File: config.mk
export PLATFORM = ihp-sg13g2
export DESIGN_NAME = uart_vga_io
export DESIGN_NICKNAME = d
export VERILOG_FILES = /design/src/rtl/uart_vga_io_pkg.sv /design/src/rtl/uart_vga_io_bit_timer.sv /design/src/rtl/uart_vga_io.sv
export SDC_FILE = /design/constraint.sdc
export NUM_CORES = 1
export LEC_CHECK = 0
export ABC_AREA = 0
export BUFFER_PORTS_ARGS = -buffer_cell sg13g2_buf_4
export CELL_PAD_IN_SITES_DETAIL_PLACEMENT = 1
export CELL_PAD_IN_SITES_GLOBAL_PLACEMENT = 1
export CORE_ASPECT_RATIO = 1.5
export CORE_UTILIZATION = 42
export CTS_BUF_LIST = sg13g2_buf_8 sg13g2_buf_16
export CTS_CLUSTER_SIZE = 8
export DETAILED_ROUTE_END_ITERATION = 16
export PLACE_DENSITY_LB_ADDON = 0.1
export SYNTH_ARGS = -nofsm -noshare
export SYNTH_HDL_FRONTEND = slang
export SYNTH_SLANG_ARGS = --single-unit
File: constraint.sdc
create_clock -name clk -period 2.2 [get_ports clk]
set_clock_uncertainty 0.2 [all_clocks]
set_input_delay 0.55 -clock clk [delete_from_list [all_inputs] [get_ports clk]]
set_output_delay 0.55 -clock clk [all_outputs]
set_load 0.05 [all_outputs]
File: src/rtl/uart_vga_io_pkg.sv
// Shared constants and state encodings for the UART/VGA terminal front end.
// The baud divider and the 640x480@60 timing numbers live here so every block agrees on them.
package uart_vga_io_pkg;

    localparam int DEFAULT_CLOCK_RATE = 24_000_000;
    localparam int DEFAULT_BAUD_RATE  = 115_200;

    // Truncating divide: clk cycles per UART bit.
    function automatic int baud_div(input int clock_rate, input int baud_rate);
        return clock_rate / baud_rate;
    endfunction

    localparam int DIV = baud_div(DEFAULT_CLOCK_RATE, DEFAULT_BAUD_RATE);

    localparam int H_VISIBLE = 640;
    localparam int H_FRONT   = 16;
    localparam int H_SYNC    = 96;
    localparam int H_BACK    = 48;
    localparam int H_TOTAL   = H_VISIBLE + H_FRONT + H_SYNC + H_BACK;

    localparam int V_VISIBLE = 480;
    localparam int V_FRONT   = 10;
    localparam int V_SYNC    = 2;
    localparam int V_BACK    = 33;
    localparam int V_TOTAL   = V_VISIBLE + V_FRONT + V_SYNC + V_BACK;

    typedef enum logic [1:0] {
        TX_IDLE,
        TX_START,
        TX_DATA,
        TX_STOP
    } tx_state_t;

    typedef enum logic [2:0] {
        RX_IDLE,
        RX_START_CHK,
        RX_DATA,
        RX_STOP,
        RX_WAIT_HIGH
    } rx_state_t;

endpackage

File: src/rtl/uart_vga_io_bit_timer.sv
// Loadable down-counter that pulses tick in the last cycle of a DIV (or DIV/2) period.
// A load in the tick cycle restarts the period back-to-back, so bit cells stay exactly DIV long.
module uart_bit_timer #(
    parameter int DIV = 208
) (
    input  logic clk,
    input  logic reset,
    input  logic load_full,
    input  logic load_half,
    input  logic halt,
    output logic tick
);

    localparam int W = $clog2(DIV + 1);

    logic [W-1:0] cnt_reg;
    logic         run_reg;

    assign tick = run_reg && (cnt_reg == '0);

    always_ff @(posedge clk or posedge reset) begin
        if (reset) begin
            cnt_reg <= '0;
            run_reg <= 1'b0;
        end else if (halt) begin
            run_reg <= 1'b0;
        end else if (load_full) begin
            cnt_reg <= W'(DIV - 1);
            run_reg <= 1'b1;
        end else if (load_half) begin
            cnt_reg <= W'(DIV / 2 - 1);
            run_reg <= 1'b1;
        end else if (run_reg) begin
            if (cnt_reg == '0) begin
                run_reg <= 1'b0;
            end else begin
                cnt_reg <= cnt_reg - 1'b1;
            end
        end
    end

endmodule

File: src/rtl/uart_vga_io.sv
// Terminal/video I/O front end: 8N1 UART TX, 8N1 UART RX with valid/ready, 640x480 VGA timing.
// Everything runs on clk, which is also the VGA pixel clock.
module uart_vga_io
    import uart_vga_io_pkg::*;
#(
    parameter int CLOCK_RATE = DEFAULT_CLOCK_RATE,
    parameter int BAUD_RATE  = DEFAULT_BAUD_RATE
) (
    input  logic       clk,
    input  logic       reset,
    input  logic       tx_enable,
    input  logic       tx_valid,
    input  logic [7:0] tx_data,
    output logic       tx_out,
    output logic       tx_ready,
    input  logic       rx_enable,
    input  logic       rx_in,
    input  logic       rx_ready,
    output logic [7:0] rx_data,
    output logic       rx_valid,
    output logic       rx_error,
    output logic       rx_overrun,
    output logic       hsync,
    output logic       vsync,
    output logic       display_on,
    output logic [9:0] hpos,
    output logic [9:0] vpos
);

    localparam int BIT_DIV = baud_div(CLOCK_RATE, BAUD_RATE);

    localparam logic [9:0] H_LAST   = 10'(H_TOTAL - 1);
    localparam logic [9:0] V_LAST   = 10'(V_TOTAL - 1);
    localparam logic [9:0] H_VIS    = 10'(H_VISIBLE);
    localparam logic [9:0] V_VIS    = 10'(V_VISIBLE);
    localparam logic [9:0] HS_FIRST = 10'(H_VISIBLE + H_FRONT);
    localparam logic [9:0] HS_LAST  = 10'(H_VISIBLE + H_FRONT + H_SYNC - 1);
    localparam logic [9:0] VS_FIRST = 10'(V_VISIBLE + V_FRONT);
    localparam logic [9:0] VS_LAST  = 10'(V_VISIBLE + V_FRONT + V_SYNC - 1);

    // ---------------------------------------------------------------- TX
    tx_state_t  tx_state_reg, tx_state_next;
    logic [7:0] tx_shift_reg, tx_shift_next;
    logic [2:0] tx_bit_reg, tx_bit_next;
    logic       tx_load;
    logic       tx_tick;

    uart_bit_timer #(.DIV(BIT_DIV)) u_tx_timer (
        .clk       (clk),
        .reset     (reset),
        .load_full (tx_load),
        .load_half (1'b0),
        .halt      (1'b0),
        .tick      (tx_tick)
    );

    always_ff @(posedge clk or posedge reset) begin
        if (reset) begin
            tx_state_reg <= TX_IDLE;
            tx_shift_reg <= '0;
            tx_bit_reg   <= '0;
        end else begin
            tx_state_reg <= tx_state_next;
            tx_shift_reg <= tx_shift_next;
            tx_bit_reg   <= tx_bit_next;
        end
    end

    // tx_enable only gates acceptance; a frame in flight always completes.
    always_comb begin
        tx_state_next = tx_state_reg;
        tx_shift_next = tx_shift_reg;
        tx_bit_next   = tx_bit_reg;
        tx_load       = 1'b0;
        case (tx_state_reg)
            TX_IDLE: begin
                if (tx_valid && tx_ready) begin
                    tx_state_next = TX_START;
                    tx_shift_next = tx_data;
                    tx_load       = 1'b1;
                end
            end
            TX_START: begin
                if (tx_tick) begin
                    tx_state_next = TX_DATA;
                    tx_bit_next   = '0;
                    tx_load       = 1'b1;
                end
            end
            TX_DATA: begin
                if (tx_tick) begin
                    tx_shift_next = {1'b0, tx_shift_reg[7:1]};
                    tx_load       = 1'b1;
                    if (tx_bit_reg == 3'd7) begin
                        tx_state_next = TX_STOP;
                    end else begin
                        tx_bit_next = tx_bit_reg + 3'd1;
                    end
                end
            end
            TX_STOP: begin
                if (tx_tick) begin
                    tx_state_next = TX_IDLE;
                end
            end
            default: tx_state_next = TX_IDLE;
        endcase
    end

    assign tx_ready = (tx_state_reg == TX_IDLE) && tx_enable;
    assign tx_out   = (tx_state_reg == TX_START) ? 1'b0 :
                      (tx_state_reg == TX_DATA)  ? tx_shift_reg[0] : 1'b1;

    // ---------------------------------------------------------------- RX
    rx_state_t  rx_state_reg, rx_state_next;
    logic [7:0] rx_shift_reg, rx_shift_next;
    logic [2:0] rx_bit_reg, rx_bit_next;
    logic [1:0] rx_sync_reg;
    logic       rx_line;
    logic       rx_load_full, rx_load_half, rx_tick, rx_done;
    logic [7:0] rx_data_reg;
    logic       rx_valid_reg, rx_error_reg, rx_overrun_reg;

    uart_bit_timer #(.DIV(BIT_DIV)) u_rx_timer (
        .clk       (clk),
        .reset     (reset),
        .load_full (rx_load_full),
        .load_half (rx_load_half),
        .halt      (!rx_enable),
        .tick      (rx_tick)
    );

    always_ff @(posedge clk or posedge reset) begin
        if (reset) begin
            rx_sync_reg <= 2'b11;
        end else begin
            rx_sync_reg <= {rx_sync_reg[0], rx_in};
        end
    end

    assign rx_line = rx_sync_reg[1];

    always_ff @(posedge clk or posedge reset) begin
        if (reset) begin
            rx_state_reg <= RX_IDLE;
            rx_shift_reg <= '0;
            rx_bit_reg   <= '0;
        end else begin
            rx_state_reg <= rx_state_next;
            rx_shift_reg <= rx_shift_next;
            rx_bit_reg   <= rx_bit_next;
        end
    end

    // The half-bit wait after the falling edge centres every later sample in its bit cell.
    always_comb begin
        rx_state_next = rx_state_reg;
        rx_shift_next = rx_shift_reg;
        rx_bit_next   = rx_bit_reg;
        rx_load_full  = 1'b0;
        rx_load_half  = 1'b0;
        rx_done       = 1'b0;
        case (rx_state_reg)
            RX_IDLE: begin
                if (!rx_line) begin
                    rx_state_next = RX_START_CHK;
                    rx_load_half  = 1'b1;
                end
            end
            RX_START_CHK: begin
                if (rx_tick) begin
                    if (rx_line) begin
                        rx_state_next = RX_IDLE;
                    end else begin
                        rx_state_next = RX_DATA;
                        rx_bit_next   = '0;
                        rx_load_full  = 1'b1;
                    end
                end
            end
            RX_DATA: begin
                if (rx_tick) begin
                    rx_shift_next = {rx_line, rx_shift_reg[7:1]};
                    rx_load_full  = 1'b1;
                    if (rx_bit_reg == 3'd7) begin
                        rx_state_next = RX_STOP;
                    end else begin
                        rx_bit_next = rx_bit_reg + 3'd1;
                    end
                end
            end
            RX_STOP: begin
                if (rx_tick) begin
                    rx_done       = 1'b1;
                    rx_state_next = RX_WAIT_HIGH;
                end
            end
            RX_WAIT_HIGH: begin
                if (rx_line) begin
                    rx_state_next = RX_IDLE;
                end
            end
            default: rx_state_next = RX_IDLE;
        endcase
        if (!rx_enable) begin
            rx_state_next = RX_IDLE;
            rx_load_full  = 1'b0;
            rx_load_half  = 1'b0;
            rx_done       = 1'b0;
        end
    end

    // Completion is applied after the handshake clear so a same-edge byte survives it.
    always_ff @(posedge clk or posedge reset) begin
        if (reset) begin
            rx_data_reg    <= '0;
            rx_valid_reg   <= 1'b0;
            rx_error_reg   <= 1'b0;
            rx_overrun_reg <= 1'b0;
        end else begin
            if (rx_valid_reg && rx_ready) begin
                rx_valid_reg   <= 1'b0;
                rx_error_reg   <= 1'b0;
                rx_overrun_reg <= 1'b0;
            end
            if (rx_done) begin
                if (rx_line) begin
                    if (!rx_valid_reg || rx_ready) begin
                        rx_data_reg  <= rx_shift_reg;
                        rx_valid_reg <= 1'b1;
                    end else begin
                        rx_overrun_reg <= 1'b1;
                    end
                end else begin
                    rx_error_reg <= 1'b1;
                end
            end
        end
    end

    assign rx_data    = rx_data_reg;
    assign rx_valid   = rx_valid_reg;
    assign rx_error   = rx_error_reg;
    assign rx_overrun = rx_overrun_reg;

    // ---------------------------------------------------------------- VGA
    logic [9:0] hpos_reg, vpos_reg;

    always_ff @(posedge clk or posedge reset) begin
        if (reset) begin
            hpos_reg <= '0;
            vpos_reg <= '0;
        end else if (hpos_reg == H_LAST) begin
            hpos_reg <= '0;
            vpos_reg <= (vpos_reg == V_LAST) ? 10'd0 : vpos_reg + 10'd1;
        end else begin
            hpos_reg <= hpos_reg + 10'd1;
        end
    end

    assign hpos       = hpos_reg;
    assign vpos       = vpos_reg;
    assign hsync      = !((hpos_reg >= HS_FIRST) && (hpos_reg <= HS_LAST));
    assign vsync      = !((vpos_reg >= VS_FIRST) && (vpos_reg <= VS_LAST));
    assign display_on = (hpos_reg < H_VIS) && (vpos_reg < V_VIS);

endmodule

==> impl_metrics.env <==
export IMPL_outcome="finished with violations"
export IMPL_violations="max-fanout violations"
export IMPL_synth_cell_types=34
export IMPL_drive_gt1_frac=0.171
export IMPL_hp_class="reg2reg"
export IMPL_avgSynthCellArea_sq_um=18.1
export IMPL_yosysTopAreaCell="dfrbpq_1"
export IMPL_dieArea_sq_mm=0.0270
export IMPL_synth_top_area_frac=0.549
export IMPL_hpwl_um=9530
export IMPL_finalHoldViolCount=0
export IMPL_grt_pass1_vias=3162
export IMPL_cts_tree="built"
export IMPL_gp_congestion=0.492
export IMPL_clkLatencyLatePin_ns=0.30
export IMPL_die_h_um=193
export IMPL_fin_nets=483
export IMPL_drv_fanout=1
export IMPL_tns_ns=0
export IMPL_tightest_slew_ns=0.337
export IMPL_avgRoutedWirePerCell_um=27.3
export IMPL_post_route_util=0.524
export IMPL_path_clk_slew_ns=0.03
export IMPL_fmax_mhz=558
export IMPL_powerDensity_mw_per_mm2=416
export IMPL_syn_nets=399
export IMPL_cts_sinks=78
export IMPL_num_rows=41
export IMPL_grt_pass1_wl_um=20900
export IMPL_yosys_warnings=1
export IMPL_start_util=0.429
export IMPL_rr_startpoint="u_rx_timer.cnt_reg[0]"
export IMPL_post_cts_setup_buffers=0
export IMPL_h_tree_depth=4
export IMPL_setup_worst_path_end="tx_out"
export IMPL_ir_worst_vdd_mv=3.91
export IMPL_grt_overflow=0
export IMPL_rsz0062_at_grt="no"
export IMPL_dr_pass1_iters=4
export IMPL_ctsRootBufferMaster="buf_8"
export IMPL_drt_iter0_drc=217
export IMPL_start_kind="flop"
export IMPL_r2r_cells=5
export IMPL_tap_cells=0
export IMPL_drc=0
export IMPL_cts_buffers=17
export IMPL_vias=3006
export IMPL_synth_seq_cells=78
export IMPL_crit_path_max_fanout=7
export IMPL_antenna_found_initial=0
export IMPL_wl_um=12800
export IMPL_period_needed_ns=1.79
export IMPL_grt_max_degree=17
export IMPL_synthTopCellsByArea="dfrbpq_1 (55%), mux2_1 (4.4%), o21ai_1 (3.9%), nand3_1 (3.3%), nor2_1 (3.0%)"
export IMPL_slew_viol_final=0
export IMPL_portBuffers=50
export IMPL_die_x_um=140
export IMPL_slew_headroom=0.866
export IMPL_worst_r2r_endpoint="rx_shift_reg[4]"
export IMPL_cp_end_kind="primary output"
export IMPL_design_core_area_sq_mm=0.0162
export IMPL_reg2reg_slack_ns=0.45
export IMPL_setup_viol=0
export IMPL_syn_area_sq_mm=0.00696
export IMPL_period_share=0.815
export IMPL_cap_violations=0
export IMPL_startpoint="tx_state_reg[1]"
export IMPL_required_ns=1.45
export IMPL_via_per_inst=6.42
export IMPL_netlist_instances=384
export IMPL_critical_path_class="reg2out"
export IMPL_ant_nets=0
export IMPL_ioPinCount=51
export IMPL_diodes=0
export IMPL_cts_buffer_depth=2
export IMPL_synth_seq_area_share=0.549
export IMPL_fill_cells=1049
export IMPL_grt_usage=0.0687
export IMPL_leakagePower_uw=0.497
export IMPL_crit_arrival_ns=1.04
export IMPL_area_growth_pct=22.2
cell type report:
class,instances,area [sq um],area share
clock buffers,17,749,0.0881
clock inverters,2,10.9,0.00128
inverters,25,138,0.0162
multi-input cells,272,2870,0.338
flip-flops and latches,78,3820,0.449
repair buffers,74,911,0.107
metrics by stage:
step                total power, uW  instance area (sq um)  std cells  setup slack [ns]  hold slack (ns)
floorplan                      1980                   6960        384             0.414          -0.0164
global placement               2010                   7730        448             0.504          -0.0131
detailed placement             2010                   7730        448             0.462          -0.0128
CTS                            3570                   8500        468             0.390           0.0937
global route                   3640                   8500        468             0.267            0.108
finish                         3540                   8500        468             0.408           0.0899
where the power goes:
part / internal [uW] / switching, uW / total (uW)
clock network: 1090 / 453 / 1540
logic: 31.4 / 45.2 / 76.6
registers: 1900 / 21.1 / 1920
total: 3020 / 520 / 3540
cell usage after synthesis:
| library cell | instances |
|---|---|
| buf_16 | 1 |
| nand4_1 | 9 |
| mux2_1 | 17 |
| a21oi_1 | 22 |
| or3_1 | 1 |
| o21ai_1 | 30 |
| nor2_1 | 29 |
| or4_1 | 3 |
| a21o_1 | 5 |
| xnor2_1 | 9 |
| nor4_1 | 6 |
| and3_1 | 5 |
| nor4_2 | 3 |
| nor2b_1 | 6 |
| xor2_1 | 8 |
| nand2_2 | 3 |
| and4_1 | 1 |
| nand3_1 | 25 |
| a22oi_1 | 3 |
| nor3_1 | 14 |
| nand2_1 | 21 |
| nor3_2 | 3 |
| dfrbpq_1 | 78 |
| nand3b_1 | 6 |
| buf_2 | 3 |
| and2_1 | 8 |
| buf_8 | 1 |
| nor2_2 | 1 |
| buf_1 | 4 |
| or4_2 | 1 |
| nand2b_1 | 17 |
| inv_1 | 25 |
| a221oi_1 | 11 |
| or2_1 | 5 |
timing repair:
action | in CTS | in global routing
gates resized for setup | 0 | 0
hold buffers | 1 | 0
hold endpoints to repair | 1 | 0
cell usage in the layout (no fill, tap or decap), types with 3 or more instances in the layout:
cell type / Yosys / final
inv_1: 25 / 26
nor4_2: 3 / 3
nor4_1: 6 / 6
a21o_1: 5 / 5
dfrbpq_1: 78 / 78
nor2b_1: 6 / 6
nand2b_1: 17 / 17
or4_1: 3 / 3
a221oi_1: 11 / 11
nand3b_1: 6 / 6
nand2_2: 3 / 3
a21oi_1: 22 / 22
mux2_1: 17 / 17
nor3_2: 3 / 3
or2_1: 5 / 5
nor2_1: 29 / 29
and3_1: 5 / 5
nand2_1: 21 / 21
o21ai_1: 30 / 30
a22oi_1: 3 / 3
buf_4: 0 / 50
nor3_1: 14 / 14
buf_16: 1 / 16
and2_1: 8 / 8
xor2_1: 8 / 8
nand4_1: 9 / 9
nand3_1: 25 / 25
buf_1: 4 / 22
xnor2_1: 9 / 9
worst max-delay path: stages (launching register included):
cell and delay, ns:
dfrbpq_1 0.27, inv_1 0.17, nor3_1 0.13, a21oi_1 0.06, buf_4 0.12
kinds of logic (layout without fill, tap and decap cells):
group	Yosys count	count (layout)	share of synthesized area
AO/OA/AOI/OAI	71	71	0.105
buffers and inverters	34	118	0.0376
XOR/XNOR	17	17	0.0355
AND/OR/NAND/NOR	167	167	0.229
multiplexers	17	17	0.0443
flip-flops	78	78	0.549
per-layer routing:
| metal | vias to the layer above | GRT usage | routed length, um |
|---|---|---|---|
| Metal1 | 1592 | - | - |
| Metal2 | 1382 | 0.185 | 7310 |
| Metal3 | 32 | 0.0996 | 5300 |
| Metal4 | 0 | 0.000520 | 153 |
| Metal5 | - | 0 | 0 |
worst min-delay path by stage:
stage / from / endpoint / slack [ns] / cells after the start
after floorplan: rx_sync_reg[0] / rx_sync_reg[1] / -0.02 / 0
after detailed placement: rx_sync_reg[0] / rx_sync_reg[1] / -0.01 / 0
after CTS: tx_shift_reg[7] / tx_shift_reg[7] / 0.09 / 2
final: tx_shift_reg[7] / tx_shift_reg[7] / 0.09 / 2
after global placement: rx_sync_reg[0] / rx_sync_reg[1] / -0.01 / 0
after global routing: tx_shift_reg[7] / tx_shift_reg[7] / 0.11 / 2
(Power assumes the default switching activity.)
